## config.mk

```make
export PLATFORM = asap7
export DESIGN_NAME = axis_rr_arbiter_flat
export DESIGN_NICKNAME = d
export VERILOG_FILES = /design/src/rtl/axis_pkg.sv /design/src/rtl/axis_rr_arbiter_if.sv /design/src/rtl/axis_reg_slice.sv /design/src/rtl/axis_rr_arbiter.sv /design/src/flat_wrapper.sv
export SDC_FILE = /design/constraint.sdc
export NUM_CORES = 1
export LEC_CHECK = 0
export BUFFER_PORTS_ARGS = -buffer_cell BUFx4_ASAP7_75t_R
export CORE_ASPECT_RATIO = 1.25
export CORE_UTILIZATION = 58
export CORNER = BC
export CTS_BUF_LIST = BUFx4_ASAP7_75t_R
export CTS_CLUSTER_SIZE = 12
export DETAILED_ROUTE_END_ITERATION = 16
export PLACE_DENSITY = 0.89
export SETUP_SLACK_MARGIN = 2.0
export SYNTH_ARGS = -nofsm -noshare
export SYNTH_HDL_FRONTEND = slang
export SYNTH_SLANG_ARGS = --single-unit
```

## constraint.sdc

```tcl
# times in ps, capacitances in fF
create_clock -name clk -period 570 [get_ports clk]
set_input_delay 28.5 -clock clk [delete_from_list [all_inputs] [get_ports clk]]
set_output_delay 28.5 -clock clk [all_outputs]
set_load 2 [all_outputs]
```

## src/rtl/axis_pkg.sv

```systemverilog
// axis_pkg: shared types and helpers for the AXI-Stream library.
//   arb_state_t   : arbiter FSM state (IDLE, GRANT)
//   rr_next_index : round-robin pick of the next requester after 'last'
package axis_pkg;

    typedef enum logic [0:0] {
        IDLE  = 1'b0,
        GRANT = 1'b1
    } arb_state_t;

    localparam int unsigned RR_MAX_PORTS = 16;
    localparam int unsigned RR_IDX_W     = 4;

    // Scans last+1, last+2, ... with wrap at n_ports and returns the first
    // requester. Returns 'last' when nothing requests (caller gates on |req).
    function automatic logic [RR_IDX_W-1:0] rr_next_index(
        input logic [RR_MAX_PORTS-1:0] req,
        input logic [RR_IDX_W-1:0]     last,
        input int unsigned             n_ports
    );
        logic [RR_IDX_W-1:0] pick;
        logic                found;
        int unsigned         idx;
        pick  = last;
        found = 1'b0;
        for (int unsigned k = 1; k <= RR_MAX_PORTS; k++) begin
            idx = 32'(last) + k;
            if (idx >= n_ports) begin
                idx = idx - n_ports;
            end
            if ((k <= n_ports) && !found && req[idx[RR_IDX_W-1:0]]) begin
                pick  = idx[RR_IDX_W-1:0];
                found = 1'b1;
            end
        end
        return pick;
    endfunction

endpackage

```

## src/rtl/axis_rr_arbiter_if.sv

```systemverilog
// axis_rr_arbiter_if: stream bundle for the round-robin arbiter.
//   s_axis_* : N_PORTS packed source streams (port i at [i*W +: W])
//   m_axis_* : merged sink stream
//   m_axis_tid exists only when AXIS_RR_ARB_TID_EN is defined.
// Modports:
//   slave  : arbiter view (consumes sources, drives the sink)
//   master : environment view (drives sources, consumes the sink)
interface axis_rr_arbiter_if #(
    parameter int N_PORTS = 4,
    parameter int AXIS_DW = 64,
    parameter int AXIS_KW = ((AXIS_DW-1)>>3)+1
);
`ifdef AXIS_RR_ARB_TID_EN
    localparam int PORT_W = $clog2(N_PORTS);
`endif

    logic [N_PORTS-1:0]         s_axis_tvalid;
    logic [N_PORTS-1:0]         s_axis_tready;
    logic [N_PORTS*AXIS_DW-1:0] s_axis_tdata;
    logic [N_PORTS*AXIS_KW-1:0] s_axis_tkeep;
    logic [N_PORTS-1:0]         s_axis_tlast;

    logic                       m_axis_tvalid;
    logic                       m_axis_tready;
    logic [AXIS_DW-1:0]         m_axis_tdata;
    logic [AXIS_KW-1:0]         m_axis_tkeep;
    logic                       m_axis_tlast;
`ifdef AXIS_RR_ARB_TID_EN
    logic [PORT_W-1:0]          m_axis_tid;
`endif

    modport slave (
        input  s_axis_tvalid, s_axis_tdata, s_axis_tkeep, s_axis_tlast,
        output s_axis_tready,
        output m_axis_tvalid, m_axis_tdata, m_axis_tkeep, m_axis_tlast,
`ifdef AXIS_RR_ARB_TID_EN
        output m_axis_tid,
`endif
        input  m_axis_tready
    );

    modport master (
        output s_axis_tvalid, s_axis_tdata, s_axis_tkeep, s_axis_tlast,
        input  s_axis_tready,
        input  m_axis_tvalid, m_axis_tdata, m_axis_tkeep, m_axis_tlast,
`ifdef AXIS_RR_ARB_TID_EN
        input  m_axis_tid,
`endif
        output m_axis_tready
    );

endinterface

```

## src/rtl/axis_reg_slice.sv

```systemverilog
// axis_reg_slice: full-throughput AXI-Stream register slice (main + skid).
// The sink is driven only from the main register; input ready is "skid empty",
// so ready is a pure register output and never depends on m_ready_i.
// Ports:
//   clk, rst               : clock, synchronous active-high reset
//   s_valid_i/s_ready_o    : input handshake; s_data_i/s_keep_i/s_last_i/s_user_i payload
//   m_valid_o/m_ready_i    : output handshake; m_data_o/m_keep_o/m_last_o/m_user_o payload
// USER_EN = 0 removes the user sideband storage; m_user_o then reads zero.
module axis_reg_slice #(
    parameter int DW      = 64,
    parameter int KW      = ((DW-1)>>3)+1,
    parameter int USER_W  = 1,
    parameter bit USER_EN = 1'b1
) (
    input  logic              clk,
    input  logic              rst,
    input  logic              s_valid_i,
    output logic              s_ready_o,
    input  logic [DW-1:0]     s_data_i,
    input  logic [KW-1:0]     s_keep_i,
    input  logic              s_last_i,
    input  logic [USER_W-1:0] s_user_i,
    output logic              m_valid_o,
    input  logic              m_ready_i,
    output logic [DW-1:0]     m_data_o,
    output logic [KW-1:0]     m_keep_o,
    output logic              m_last_o,
    output logic [USER_W-1:0] m_user_o
);
    localparam int PW = DW + KW + 1;

    logic [PW-1:0] in_pl;
    logic [PW-1:0] main_pl_q, main_pl_d, skid_pl_q, skid_pl_d;
    logic          main_valid_q, main_valid_d, skid_valid_q, skid_valid_d;
    logic          accept, main_open;
    logic          load_main_skid, load_main_in, load_skid_in;

    assign in_pl     = {s_data_i, s_keep_i, s_last_i};
    assign s_ready_o = ~skid_valid_q;
    assign accept    = s_valid_i & ~skid_valid_q;
    // Main can take a new beat when it is empty or being drained this cycle.
    assign main_open = m_ready_i | ~main_valid_q;

    assign load_main_skid = main_open & skid_valid_q;
    assign load_main_in   = main_open & ~skid_valid_q & accept;
    assign load_skid_in   = ~main_open & accept;

    always_comb begin
        main_valid_d = main_valid_q;
        main_pl_d    = main_pl_q;
        skid_valid_d = skid_valid_q;
        skid_pl_d    = skid_pl_q;
        if (main_open) begin
            main_valid_d = skid_valid_q | accept;
        end
        if (load_main_skid) begin
            main_pl_d = skid_pl_q;
        end else if (load_main_in) begin
            main_pl_d = in_pl;
        end
        if (load_main_skid) begin
            skid_valid_d = 1'b0;
        end else if (load_skid_in) begin
            skid_valid_d = 1'b1;
            skid_pl_d    = in_pl;
        end
    end

    always_ff @(posedge clk) begin
        if (rst) begin
            main_valid_q <= 1'b0;
            main_pl_q    <= '0;
            skid_valid_q <= 1'b0;
            skid_pl_q    <= '0;
        end else begin
            main_valid_q <= main_valid_d;
            main_pl_q    <= main_pl_d;
            skid_valid_q <= skid_valid_d;
            skid_pl_q    <= skid_pl_d;
        end
    end

    assign m_valid_o                      = main_valid_q;
    assign {m_data_o, m_keep_o, m_last_o} = main_pl_q;

    generate
        if (USER_EN) begin : g_user
            logic [USER_W-1:0] main_user_q, skid_user_q;
            always_ff @(posedge clk) begin
                if (rst) begin
                    main_user_q <= '0;
                    skid_user_q <= '0;
                end else begin
                    if (load_main_skid) begin
                        main_user_q <= skid_user_q;
                    end else if (load_main_in) begin
                        main_user_q <= s_user_i;
                    end
                    if (load_skid_in) begin
                        skid_user_q <= s_user_i;
                    end
                end
            end
            assign m_user_o = main_user_q;
        end else begin : g_no_user
            logic unused_user;
            assign unused_user = ^s_user_i;
            assign m_user_o    = '0;
        end
    endgenerate

endmodule

```

## src/rtl/axis_rr_arbiter.sv

```systemverilog
// axis_rr_arbiter: packet-level round-robin merge of N_PORTS AXI-Stream
// sources onto one sink. A grant is held from the first beat through tlast,
// so packets never interleave. Output goes through axis_reg_slice.
// Ports:
//   clk, rst : clock, synchronous active-high reset
//   bus      : axis_rr_arbiter_if.slave (s_axis_* sources, m_axis_* sink)
//   busy     : grant currently held (registered)
// Optional: define AXIS_RR_ARB_TID_EN to add m_axis_tid (granted index per beat).
//
// state | meaning
// IDLE  | no grant; pick next requester after last_grant, no tready
// GRANT | granted port feeds the slice until its tlast beat is accepted
module axis_rr_arbiter
    import axis_pkg::*;
#(
    parameter int AXIS_DW = 64,
    parameter int AXIS_KW = ((AXIS_DW-1)>>3)+1,
    parameter int N_PORTS = 4,
    parameter int PORT_W  = $clog2(N_PORTS)
) (
    input  logic             clk,
    input  logic             rst,
    axis_rr_arbiter_if.slave bus,
    output logic             busy
);
`ifdef AXIS_RR_ARB_TID_EN
    localparam bit TID_EN = 1'b1;
    localparam int TID_W  = PORT_W;
`else
    localparam bit TID_EN = 1'b0;
    localparam int TID_W  = 1;
`endif

    arb_state_t              state_q, state_d;
    logic [PORT_W-1:0]       grant_q, grant_d;
    logic [PORT_W-1:0]       last_grant_q, last_grant_d;
    logic [RR_MAX_PORTS-1:0] req_pad;

    logic                    slice_in_valid, slice_in_ready;
    logic [AXIS_DW-1:0]      in_data_g;
    logic [AXIS_KW-1:0]      in_keep_g;
    logic                    in_last_g;
    logic [TID_W-1:0]        slice_tid_in, slice_tid_out;

    assign req_pad = RR_MAX_PORTS'(bus.s_axis_tvalid);

    assign in_data_g      = bus.s_axis_tdata[grant_q*AXIS_DW +: AXIS_DW];
    assign in_keep_g      = bus.s_axis_tkeep[grant_q*AXIS_KW +: AXIS_KW];
    assign in_last_g      = bus.s_axis_tlast[grant_q];
    assign slice_in_valid = (state_q == GRANT) && bus.s_axis_tvalid[grant_q];

    always_comb begin
        state_d      = state_q;
        grant_d      = grant_q;
        last_grant_d = last_grant_q;
        case (state_q)
            IDLE: begin
                if (|bus.s_axis_tvalid) begin
                    grant_d      = PORT_W'(rr_next_index(req_pad, RR_IDX_W'(last_grant_q), N_PORTS));
                    last_grant_d = grant_d;
                    state_d      = GRANT;
                end
            end
            GRANT: begin
                if (slice_in_valid && slice_in_ready && in_last_g) begin
                    state_d = IDLE;
                end
            end
            default: state_d = IDLE;
        endcase
    end

    always_comb begin
        bus.s_axis_tready = '0;
        if (state_q == GRANT) begin
            bus.s_axis_tready[grant_q] = slice_in_ready;
        end
    end

    always_ff @(posedge clk) begin
        if (rst) begin
            state_q      <= IDLE;
            grant_q      <= '0;
            last_grant_q <= PORT_W'(N_PORTS-1);
        end else begin
            state_q      <= state_d;
            grant_q      <= grant_d;
            last_grant_q <= last_grant_d;
        end
    end

    assign busy = (state_q == GRANT);

`ifdef AXIS_RR_ARB_TID_EN
    assign slice_tid_in   = grant_q;
    assign bus.m_axis_tid = slice_tid_out;
`else
    logic unused_tid;
    assign slice_tid_in = '0;
    assign unused_tid   = ^slice_tid_out;
`endif

    axis_reg_slice #(
        .DW      (AXIS_DW),
        .KW      (AXIS_KW),
        .USER_W  (TID_W),
        .USER_EN (TID_EN)
    ) u_slice (
        .clk       (clk),
        .rst       (rst),
        .s_valid_i (slice_in_valid),
        .s_ready_o (slice_in_ready),
        .s_data_i  (in_data_g),
        .s_keep_i  (in_keep_g),
        .s_last_i  (in_last_g),
        .s_user_i  (slice_tid_in),
        .m_valid_o (bus.m_axis_tvalid),
        .m_ready_i (bus.m_axis_tready),
        .m_data_o  (bus.m_axis_tdata),
        .m_keep_o  (bus.m_axis_tkeep),
        .m_last_o  (bus.m_axis_tlast),
        .m_user_o  (slice_tid_out)
    );

endmodule

```

## src/flat_wrapper.sv

```systemverilog
// flat-port wrapper written by rule: the top's interface ports become plain ports
module axis_rr_arbiter_flat import axis_pkg::*;
#(
    parameter int AXIS_DW = 64,
    parameter int AXIS_KW = ((AXIS_DW-1)>>3)+1,
    parameter int N_PORTS = 4,
    parameter int PORT_W  = $clog2(N_PORTS)
)
  (clk, rst, busy, bus_s_axis_tvalid, bus_s_axis_tdata, bus_s_axis_tkeep, bus_s_axis_tlast, bus_s_axis_tready, bus_m_axis_tvalid, bus_m_axis_tdata, bus_m_axis_tkeep, bus_m_axis_tlast, bus_m_axis_tready);
  axis_rr_arbiter_if #(.N_PORTS(N_PORTS), .AXIS_DW(AXIS_DW), .AXIS_KW(AXIS_KW)) bus_i ();
  input  logic clk;
  input  logic rst;
  output logic busy;
  input wire logic [$bits(bus_i.s_axis_tvalid)-1:0] bus_s_axis_tvalid;
  input wire logic [$bits(bus_i.s_axis_tdata)-1:0] bus_s_axis_tdata;
  input wire logic [$bits(bus_i.s_axis_tkeep)-1:0] bus_s_axis_tkeep;
  input wire logic [$bits(bus_i.s_axis_tlast)-1:0] bus_s_axis_tlast;
  output wire logic [$bits(bus_i.s_axis_tready)-1:0] bus_s_axis_tready;
  output wire logic [$bits(bus_i.m_axis_tvalid)-1:0] bus_m_axis_tvalid;
  output wire logic [$bits(bus_i.m_axis_tdata)-1:0] bus_m_axis_tdata;
  output wire logic [$bits(bus_i.m_axis_tkeep)-1:0] bus_m_axis_tkeep;
  output wire logic [$bits(bus_i.m_axis_tlast)-1:0] bus_m_axis_tlast;
  input wire logic [$bits(bus_i.m_axis_tready)-1:0] bus_m_axis_tready;
  assign bus_i.s_axis_tvalid = bus_s_axis_tvalid;
  assign bus_i.s_axis_tdata = bus_s_axis_tdata;
  assign bus_i.s_axis_tkeep = bus_s_axis_tkeep;
  assign bus_i.s_axis_tlast = bus_s_axis_tlast;
  assign bus_s_axis_tready = bus_i.s_axis_tready;
  assign bus_m_axis_tvalid = bus_i.m_axis_tvalid;
  assign bus_m_axis_tdata = bus_i.m_axis_tdata;
  assign bus_m_axis_tkeep = bus_i.m_axis_tkeep;
  assign bus_m_axis_tlast = bus_i.m_axis_tlast;
  assign bus_i.m_axis_tready = bus_m_axis_tready;
  axis_rr_arbiter #(.AXIS_DW(AXIS_DW), .AXIS_KW(AXIS_KW), .N_PORTS(N_PORTS), .PORT_W(PORT_W)) u_core (.clk(clk), .rst(rst), .bus(bus_i), .busy(busy));
endmodule
```

**After elaboration in Yosys (flattened, before gate mapping)**

Cells that the tools add are included.

- Flip-flop bits (word level): 153
- Word-level logic and storage cells: 100
- Input port bits: 299

- Reduce and logical (&&, ||, !) cells: 15
- Bitwise gates (word level): 13
- Mux-type cells: 45
- Shift-type cells: 2
- $lt $le $gt $ge: 10
- Add/subtract/negate cells: 8

Operators with widths:

| cell | count |
|---|---|
| $shiftx A256 B9 Y64 | 1 |
| $mux W73 | 2 |
| $ge A32 B3 Y1 const B | 4 |
| $mux W4 | 13 |
| $shiftx A32 B6 Y8 | 1 |
| $lt A4 B5 Y1 const B | 4 |
| $mux W1 | 18 |
| $bmux W1 S4 | 4 |
| $sub A4 B3 Y4 const B | 4 |
| $mux W2 | 4 |
| $logic_and A1 B1 Y1 | 7 |
| $add A2 B2 Y3 const B | 2 |
| $and A1 B1 Y1 | 5 |
| $not A1 Y1 | 5 |
| $add A2 B3 Y4 const B | 1 |
| $and A4 B4 Y4 | 1 |
| $bmux W1 S2 | 2 |
| $reduce_and A2 Y1 | 2 |
| $reduce_or A4 Y1 | 1 |
| $add A2 B1 Y3 const B | 1 |
| $logic_not A1 Y1 | 3 |
| $lt A2 B3 Y1 const B | 1 |
| $demux W1 S2 | 1 |
| $ge A2 B1 Y1 const B | 1 |
| other kinds (4) | 5 |

**Logic depth before layout (Yosys ltp)**

Gate-level depths: netlist of run 1.

- Depth in word-level cells: 23
- Gate-level depth with buffers: 8

**Modules after synthesis**

A second synthesis of run 1 with hierarchy kept.

- Cells, all modules: 1453
- Area total of the unflattened synthesis: 163.179 µm²

Modules (own cells, without submodules):

| module | cells each | times used | sequential area each (µm²) | area each (µm²) |
|---|---|---|---|---|
| axis_reg_slice | 913 | 1 | 43.157 | 114.409 |
| axis_rr_arbiter | 540 | 1 | 1.458 | 48.770 |

**Least setup slack after synthesis of run 1**

OpenSTA, ideal clock, no wires.

- Path kind: register to register
- Start: reg u_core.grant_q[0]
- End: reg u_core.u_slice.main_pl_q[11]
- Data arrival time: 188.2 ps
- Cell stages (with the launch flop): 8
- Period minus slack after synthesis: 201.7 ps
- Slack: 368.3 ps
- Cells stage by stage: DFFHQNx1 -> INVx2 -> BUFx2 -> BUFx2 -> OA211x2 -> OR3x1 -> OA211x2 -> AOI211x1

- Word-level cells in the longest chain between the ends: 6
- Elaborated cells on any way between the ends: 9
- Classes of those cells: shift (1); mux (4); bitwise (2); reduce/logical (2)

Ends and longest elaborated chain:

| item | line | text |
|---|---|---|
| from (decl) | axis_rr_arbiter.sv:35 | `logic [PORT_W-1:0] grant_q, grant_d;` |
| from (signal assigned) | axis_rr_arbiter.sv:87 | `grant_q <= grant_d;` |
| parallel branches: the longest is 6 deep, another holds $shiftx A256 B9 Y64 | -- |  |
| to (signal assigned) | axis_reg_slice.sv:77 | `main_pl_q <= main_pl_d;` |
| to (decl) | axis_reg_slice.sv:33 | `logic [PW-1:0] main_pl_q, main_pl_d, skid_pl_q, skid_pl_d;` |

Parallel ways; which one is timed is not known. The select of a mux whose other input is x is not followed.
A chain may end at the register's enable or synchronous reset.

**Final worst setup path of run 1**

- Start: reg u_core.grant_q[1]
- End: reg u_core.u_slice.main_pl_q[33]

Same word-level chain as after synthesis.

==> results.cfg, run 1 <==
[critical_path]
reg2reg_to = u_core.u_slice.main_pl_q[33]
r2r_slack_ps = 190
cpPeakStageDelay_ps = 88
startpoint = u_core.grant_q[1]
arrival_ps = 424
critPathMaxFanout = 125
start_kind = register
reg2regPathDepth = 5
crit_type = register to register
cp_common_cell = OA211x2
critical_path_required_ps = 614
timing.rr.start = u_core.grant_q[1]
cp_cell_sequence = BUFx6f, OA211x2, OR3x1, OA211x2, AOI211x1
slowest_stage = DFFHQNx3
endpoint_kind = register
crit_path_end = u_core.u_slice.main_pl_q[33]

[drt]
wl_m3_um = 1790
vias = 12500
routed_wl_um = 3680
viasPerCell = 7.24
m2_length_um = 1150
drc = 0
ant_nets = 0
m4_length_um = 412
wl_per_cell_um = 2.14
dr.pass1.iters = 4
drt_iter0_markers = 443

[timing]
finClkSkew_ps = 4.07
fmax_mhz = 2630
report.final.slew_viol_count = 37
setup-violations-final = 0
setup_tns_ps = 0
timing_hold_violations_final = 0
period_needed_ps = 380
worstMarginPinSlew_ps = 334
period_share_pct = 66.6
rsz0062_at_grt = false
slew-limit-headroom_pct = -4.24

[synth]
synth_area_leaders = DFFHQNx1 30%, OA211x2 23%, NAND2x1 13%
syn-mean-instance-area_sq_um = 0.116
netlist_instances = 1286
ys_types = 29
async_flop_share_pct = 0
ys_seq_area_share_pct = 29.9
yosys.area.top_type = DFFHQNx1
yosysTopAreaCellShare_pct = 29.9
syn-num-nets = 1585
netlist_area_sq_um = 149
synthFlopType = DFFHQNx1
ys_seq_elements = 153
ys_warn_count = 1

[grt]
overflow = 0
grt_pass1_wl_um = 5710
grt.total_usage_pct = 13.5
first_global_vias = 11800
grt_max_degree = 131

[outcome]
outcome = complete, but fails checks
violations = slew limit

[floorplanning]
core-area_sq_um = 255
start_util_pct = 58.6
die_area_sq_um = 326
die_h_um = 19.9
rows = 66
fp.dieW_um = 16.4
ios = 378

[place]
place_area_sq_um = 183
io_buffer_count = 377
dp_hpwl_um = 2690
place.gp.congestion = 0.595

[worst_hold_path]
hold_class = primary input to register

[clock_tree]
cts_made_buffers = 17
tritoncts = built
cts-hold-fix-buffers = 0
clk_path_buf_depth = 2
cts_sinks = 153
h-tree-depth = 4
clock_latency_ps = 57
clk_pin_slew_ps = 21
root_buffer = BUFx4
post_cts_resized = 0
postCtsSetupBuffers = 0

[finish]
syn_to_final_growth_pct = 24.7
n_fill_cell = 1298
mostFrequentLayoutCells = 396 x BUFx4, 295 x OA211x2, 232 x INVx1, 222 x NAND2x1, 152 x DFFHQNx1
seq_area_sq_um = 44.6
drive_above_1_share_pct = 46.3
final_common_cell = BUFx4
nets = 1876
stdcell_area_sq_um = 186
multiInputGateArea_sq_um = 84.7
antennaDiodeCount = 0

[pwr]
ir_drop_uv = 2700
powerDensity_nw_per_um2 = 8750
p_leak_uw = 0.118

[run]
cap_violations = 0
state kept, by name (all words and copies together), names as in the netlist:
register,cells
u_core.busy,1
u_core.grant_q,2
u_core.last_grant_q,2
u_core.u_slice.m_valid_o,1
u_core.u_slice.main_pl_q,73
u_core.u_slice.skid_pl_q,73
u_core.u_slice.skid_valid_q,1
through the flow:
stage | total power [uW] | setup WS (ps) | util (%) | hold WS [ps] | instances
floorplan | 1190 | 368 | - | 39.0 | 1286
global placement | 1370 | 219 | 71.7 | 40.1 | 1690
detailed placement | 1380 | 221 | 71.7 | 40.0 | 1690
CTS | 1620 | 228 | 73.1 | 13.5 | 1722
global route | 1680 | 211 | 73.1 | 14.0 | 1722
finish | 1630 | 190 | 73.1 | 15.8 | 1722
cell type report:
| type | instances | area share, % |
|---|---|---|
| Clock buffer | 19 | 1.04 |
| Clock inverter | 13 | 0.751 |
| Inverter | 234 | 5.51 |
| Multi-Input combinational cell | 784 | 45.5 |
| Sequential cell | 153 | 24.0 |
| Tap cell | 132 | 2.07 |
| Timing Repair Buffer | 387 | 21.2 |
kinds of logic (layout without fill, tap and decap cells):
group | Yosys count | count (layout) | synth area share (%)
AO/OA/AOI/OAI | 384 | 384 | 32.9
buffers and inverters | 349 | 653 | 13.6
flip-flops | 153 | 153 | 29.9
AND/OR/NAND/NOR | 400 | 400 | 23.6
power breakdown:
| part | internal [uW] | switching (uW) | total (uW) |
|---|---|---|---|
| sequential | 499 | 48.2 | 548 |
| clock | 94.6 | 162 | 257 |
| combinational | 450 | 376 | 826 |
worst min path at each step:
stage                                            start                            to  slack [ps]  cells after the start
final                                bus_m_axis_tready      u_core.u_slice.m_valid_o          16                      4
after global routing                 bus_m_axis_tready      u_core.u_slice.m_valid_o          14                      4
after global placement    u_core.u_slice.main_pl_q[11]  u_core.u_slice.main_pl_q[11]          40                      1
after detailed placement  u_core.u_slice.main_pl_q[56]  u_core.u_slice.main_pl_q[56]          40                      1
after CTS                            bus_m_axis_tready      u_core.u_slice.m_valid_o          14                      4
after floorplan           u_core.u_slice.main_pl_q[10]  u_core.u_slice.main_pl_q[10]          39                      1
metal layers:
metal	vias to the layer above	global-route usage [%]	part of all wire, %
M1	4957	-	-
M2	6370	27.8	31
M3	858	27.2	49
M4	275	4.69	11
M5	0	6.42	9.0
M6	0	0	0
M7	-	0	0
worst max-delay path, delay by kind of cell, from the launching register on:
family,cells,cell delay [ps]
buf+inv,1,44
flops,1,88
compound gates,3,103
simple gates,1,23
Yosys cell counts (all sizes together), types with 2 or more instances:
cell type and n:
INV 234, AOI21 2, AND2 4, BUF 115
OAI21 2, OR4 4, OR3 75, OA21 5
AO211 2, OR2 4, NOR2 79, AND3 9
DFFHQN 153, NAND2 222, AOI211 73, OA211 295
AO21 2
No activity file was read; power rests on OpenSTA's default activity.
==> run 2: changes to the inputs <==
--- a/config.mk
+++ b/config.mk
@@ -7,12 +7,12 @@
 export LEC_CHECK = 0
 export BUFFER_PORTS_ARGS = -buffer_cell BUFx4_ASAP7_75t_R
 export CORE_ASPECT_RATIO = 1.25
-export CORE_UTILIZATION = 58
+export CORE_UTILIZATION = 49
 export CORNER = BC
 export CTS_BUF_LIST = BUFx4_ASAP7_75t_R
 export CTS_CLUSTER_SIZE = 12
 export DETAILED_ROUTE_END_ITERATION = 16
-export PLACE_DENSITY = 0.89
+export PLACE_DENSITY = 0.81
 export SETUP_SLACK_MARGIN = 2.0
 export SYNTH_ARGS = -nofsm -noshare
 export SYNTH_HDL_FRONTEND = slang
==> constraint.sdc (replaced) <==
# times in ps, capacitances in fF
create_clock -name clk -period 310 [get_ports clk]
set_input_delay 15.5 -clock clk [delete_from_list [all_inputs] [get_ports clk]]
set_output_delay 15.5 -clock clk [all_outputs]
set_load 2 [all_outputs]
==> run 2 against run 1 <==
- the run ends with slew limit, setup timing unresolved
- design area rose by 1.8%
- clock skew up 1.0 ps
- utilization shrank 10 points
- highest routed layer unchanged
- combinational power grew 88%
- global-route usage decreased by 1.1 points
- final cell count is 1.9% higher
- register-to-register slack got worse by 250 ps
- worst setup slack worse by 250 ps
- power up 84%
- first-iteration DRC count is 35% lower
==> results.cfg, run 2 (same netlist as run 1, synthesis figures left out) <==
[timing]
finClkSkew_ps = 5.11
rsz0062_at_grt = false
fmax_mhz = 2730
timing_hold_violations_final = 0
period_needed_ps = 366
period_share_pct = 118
setup-violations-final = 45
report.final.slew_viol_count = 37
worstMarginPinSlew_ps = 338
setup_ws_ps = -56.2
setup_tns_ps = -1246
slew-limit-headroom_pct = -5.72

[clock_tree]
clock_latency_ps = 58
h-tree-depth = 4
clk_path_buf_depth = 2
tritoncts = built
root_buffer = BUFx4
cts_sinks = 153
cts_made_buffers = 17
clk_pin_slew_ps = 22

[critical_path]
endpoint_kind = register
arrival_ps = 410
critical_path_required_ps = 354
crit_type = register to register
critPathMaxFanout = 134
slowest_stage = OA211x2
cpPeakStageDelay_ps = 63
start_kind = register
crit_family = compound AO/OA/AOI/OAI gates
cp_cell_sequence = BUFx24, BUFx24, OA211x2, OR3x1, OA211x2, AOI211x1
critPathBufInv = 2

[drt]
m2_length_um = 1270
dr.pass1.iters = 4
wl_m3_um = 1890
drc = 0
ant_nets = 0
routed_wl_um = 3880
wl_per_cell_um = 2.21
vias = 12700
drt_iter0_markers = 286
viasPerCell = 7.23
m4_length_um = 411

[place]
place_area_sq_um = 186
place.gp.congestion = 0.588
dp_hpwl_um = 2860
io_buffer_count = 377
dp_slack_ps = 57.9

[finish]
drive_above_1_share_pct = 47.0
largest_registers = u_core.u_slice.main_pl_q (73), u_core.u_slice.skid_pl_q (73)
post-route-util_pct = 62.7
n_fill_cell = 1563
mostFrequentLayoutCells = 397 x BUFx4, 295 x OA211x2, 232 x INVx1, 222 x NAND2x1, 152 x DFFHQNx1
syn_to_final_growth_pct = 26.9
final_common_cell = BUFx4
nets = 1897
antennaDiodeCount = 0
stdcell_area_sq_um = 190

[grt]
overflow = 0
grt_pass1_wl_um = 6060
first_global_vias = 12400
grt.total_usage_pct = 12.4
grt_max_degree = 155

[floorplanning]
start_util_pct = 49.4
die_h_um = 21.5
core-area_sq_um = 302
rows = 72
die_area_sq_um = 379
ios = 378
fp.dieW_um = 17.6

[outcome]
violations = slew limit, setup timing
outcome = complete, but fails checks

[pwr]
powerDensity_nw_per_um2 = 15900
p_leak_uw = 0.123
ir_drop_uv = 4800

[worst_hold_path]
hold_class = primary input to register

[run]
cap_violations = 0
## run 2: cell count changes in the layout (fill, tap and decap cells not counted), moves of 2 or more
cell | previous run | this run
BUFx3 | 7 | 17
BUFx24 | 0 | 3
INVx6 | 3 | 1
BUFx6f | 3 | 10
## run 2: per-layer routing
metal  part of all wire, %  track usage, %  vias up
M7                       0               0        -
M6                       0               0        0
M5                     8.2            5.71        0
M4                      11            4.71      268
M3                      49            24.9      833
M2                      33            25.2     6584
M1                       -               -     4999
## run 2: final timing paths
path | start | endpoint | slack, ps | depth (start not counted)
worst min register to register | u_core.u_slice.main_pl_q[37] | u_core.u_slice.main_pl_q[37] | 40 | 1
worst max-delay path | u_core.grant_q[1] | u_core.u_slice.main_pl_q[46] | -56 | 6
worst max register to register | u_core.grant_q[1] | u_core.u_slice.main_pl_q[46] | -56 | 6
worst min-delay path | rst | u_core.u_slice.main_pl_q[28] | 2 | 3
## run 2: stage by stage
step                      instances  power (uW)  hold slack [ps]
after floorplan                1286        2190             38.3
after global placement         1721        2540             40.2
after detailed placement       1721        2550             40.1
after CTS                      1754        2990            0.799
after global routing           1755        3090            0.260
final                          1755        3010             1.69
## run 2: what timing repair did
action / 4_1_cts / 5_1_grt
setup buffers: 0 / 0
hold buffers: 1 / 0
hold endpoints to repair: 26 / 0
gates resized for setup: 0 / 0
endpoints found under the setup margin: 0 / 14
## run 2: final cells by class
type / instances / area (sq um) / area share (%)
Multi-Input combinational cell: 784 / 84.7 / 44.7
Sequential cell: 153 / 44.6 / 23.5
Timing Repair Buffer: 408 / 42.8 / 22.6
Inverter: 234 / 10.3 / 5.41
Tap cell: 144 / 4.20 / 2.21
Clock buffer: 20 / 2.04 / 1.08
Clock inverter: 12 / 0.962 / 0.508
## run 2: power breakdown
part | internal, uW | switching [uW] | total, uW
sequential | 919 | 77.5 | 996
combinational | 844 | 704 | 1550
clock | 174 | 289 | 463
## run 2: worst min-delay path: stages
cell and delay [ps]:
BUFx2 10, BUFx4 33, AOI211x1 11
==> run 3: changes to the inputs <==
--- a/config.mk
+++ b/config.mk
@@ -7,12 +7,12 @@
 export LEC_CHECK = 0
 export BUFFER_PORTS_ARGS = -buffer_cell BUFx4_ASAP7_75t_R
 export CORE_ASPECT_RATIO = 1.25
-export CORE_UTILIZATION = 49
+export CORE_UTILIZATION = 54
 export CORNER = BC
 export CTS_BUF_LIST = BUFx4_ASAP7_75t_R
-export CTS_CLUSTER_SIZE = 12
+export CTS_CLUSTER_SIZE = 8
 export DETAILED_ROUTE_END_ITERATION = 16
-export PLACE_DENSITY = 0.81
+export PLACE_DENSITY = 0.84
 export SETUP_SLACK_MARGIN = 2.0
 export SYNTH_ARGS = -nofsm -noshare
 export SYNTH_HDL_FRONTEND = slang
==> constraint.sdc (replaced) <==
# times in ps, capacitances in fF
create_clock -name clk -period 342 [get_ports clk]
set_input_delay 17.1 -clock clk [delete_from_list [all_inputs] [get_ports clk]]
set_output_delay 17.1 -clock clk [all_outputs]
set_load 2 [all_outputs]
==> run 3 against run 2 <==
- first-iteration DRC count is 13% higher
- clock skew is 0.86 ps lower
- worst hold slack better by 1.0 ps
- global-route usage is 0.72 points higher
- final cell count is 1.1% lower
- worst setup slack better by 92 ps
- fmax is 20% higher
- design area is 0.98% lower
- via count is 0.30% lower
- highest routed layer unchanged
- the flow now finishes without violations
- non-clock buffer count is 11 lower
- utilization is 6.1 points higher
- sequential power is 9.2% lower
==> results.cfg, run 3 (same netlist as run 1, synthesis figures left out) <==
[outcome]
outcome = completed

[timing]
timing_hold_violations_final = 0
rsz0062_at_grt = false
report.final.slew_viol_count = 0
finClkSkew_ps = 4.24
slew-limit-headroom_pct = 27.8
period_needed_ps = 306
setup_tns_ps = 0
setup-violations-final = 0
worstMarginPinSlew_ps = 231
fmax_mhz = 3260
period_share_pct = 89.6

[finish]
n_fill_cell = 1459
final_common_cell = BUFx4
instances_no_fill = 1736
syn_to_final_growth_pct = 25.7
drive_above_1_share_pct = 46.6
mostFrequentLayoutCells = 397 x BUFx4, 295 x OA211x2, 232 x INVx1, 222 x NAND2x1, 152 x DFFHQNx1
largest_registers = u_core.u_slice.main_pl_q (73), u_core.u_slice.skid_pl_q (73)
nets = 1886
antennaDiodeCount = 0

[critical_path]
cp_cell_sequence = BUFx3, AO211x2, NAND3x2, BUFx6f, NAND2x1, OA211x2
reg2reg_to = u_core.u_slice.skid_pl_q[30]
timing.rr.start = u_core.grant_q[0]
endpoint_kind = register
r2r_slack_ps = 36
crit_type = register to register
critPathBufInv = 2
cpPeakStageDelay_ps = 43
slowest_stage = DFFHQNx1
crit_family = compound AO/OA/AOI/OAI gates
start_kind = register
critical_path_required_ps = 389
critPathMaxFanout = 84
arrival_ps = 354
reg2regPathDepth = 6

[drt]
dr.pass1.iters = 4
viasPerCell = 7.28
vias = 12600
routed_wl_um = 3800
wl_per_cell_um = 2.19
ant_nets = 0
drt_iter0_markers = 324
drc = 0

[worst_hold_path]
hold_end = u_core.u_slice.main_pl_q[23]
min_path_cells = 3
hold_class = primary input to register
hold_path_startpoint = rst

[grt]
grt_max_degree = 99
first_global_vias = 12200
grt_pass1_wl_um = 5940
grt.total_usage_pct = 13.1
overflow = 0

[clock_tree]
tritoncts = built
clk_pin_slew_ps = 21
root_buffer = BUFx4
clock_latency_ps = 57
clk_path_buf_depth = 2
cts_sinks = 153
post_cts_resized = 0
cts_made_buffers = 17
h-tree-depth = 4

[floorplanning]
die_h_um = 20.6
ios = 378
fp.dieW_um = 16.9
die_area_sq_um = 348
start_util_pct = 54.8
core-area_sq_um = 273
rows = 68

[place]
io_buffer_count = 377
dp_hpwl_um = 2780
place.gp.congestion = 0.590
dp.cells = 1703

[pwr]
powerDensity_nw_per_um2 = 14500
p_leak_uw = 0.120
ir_drop_uv = 4240

[run]
cap_violations = 0
-- run 3: stage by stage --
step           setup slack [ps]  utilization [%]  instance area, sq um  hold slack [ps]  power, uW
2_1_floorplan               140                -                   149             39.0       1980
3_3_place_gp               76.7             67.6                   184             40.2       2280
3_5_place_dp               71.1             67.6                   184             40.0       2290
4_1_cts                    66.9             68.9                   188             4.19       2710
5_1_grt                    30.8             68.9                   188             4.47       2800
6_report                   35.6             68.9                   188             2.72       2720
-- run 3: cell type report --
class	instances	area (sq um)	share of cell area (%)
clock inverters	12	1.36	0.722
flip-flops and latches	153	44.6	23.8
well taps	136	3.97	2.11
repair buffers	397	40.8	21.7
clock buffers	20	2.04	1.09
inverters	234	10.3	5.47
multi-input cells	784	84.7	45.1
-- run 3: how the worst max path moves through the flow --
| stage | from | to | slack (ps) | cells past startpoint |
|---|---|---|---|---|
| after CTS | u_core.grant_q[0] | u_core.u_slice.main_pl_q[55] | 67 | 6 |
| after global placement | u_core.grant_q[0] | u_core.u_slice.main_pl_q[53] | 77 | 6 |
| final | u_core.grant_q[0] | u_core.u_slice.skid_pl_q[30] | 36 | 6 |
| after global routing | u_core.grant_q[0] | u_core.u_slice.skid_pl_q[31] | 31 | 6 |
| after floorplan | u_core.grant_q[0] | u_core.u_slice.main_pl_q[11] | 140 | 7 |
| after detailed placement | u_core.grant_q[0] | u_core.u_slice.main_pl_q[53] | 71 | 6 |
-- run 3: report_power, final --
part	internal, uW	switching, uW	total, uW	leakage (uW)
logic	742	631	1370	0.0921
registers	832	72.3	904	0.0251
clock network	164	277	441	0.00242
total	1740	980	2720	0.120
-- run 3: timing repair --
| action | in CTS | in global routing |
|---|---|---|
| hold buffers | 1 | 0 |
| setup buffers | 0 | 0 |
| endpoints found under the hold margin | 13 | 0 |
-- run 3: metal layers --
metal / up-vias / routed length [um] / share of wire (%) / track usage, %
M7: - / 0 / 0 / 0
M3: 872 / 1810 / 48 / 26.1
M6: 0 / 0 / 0 / 0
M4: 308 / 415 / 11 / 4.77
M1: 4977 / - / - / -
M5: 0 / 380 / 10 / 7.86
M2: 6489 / 1190 / 31 / 25.5
-- run 3: worst reg2reg max path, stage delays in order, from the launching register on --
cell and delay, ps:
DFFHQNx1 43, BUFx3 41, AO211x2 56, NAND3x2 11
BUFx6f 21, NAND2x1 101, OA211x2 24
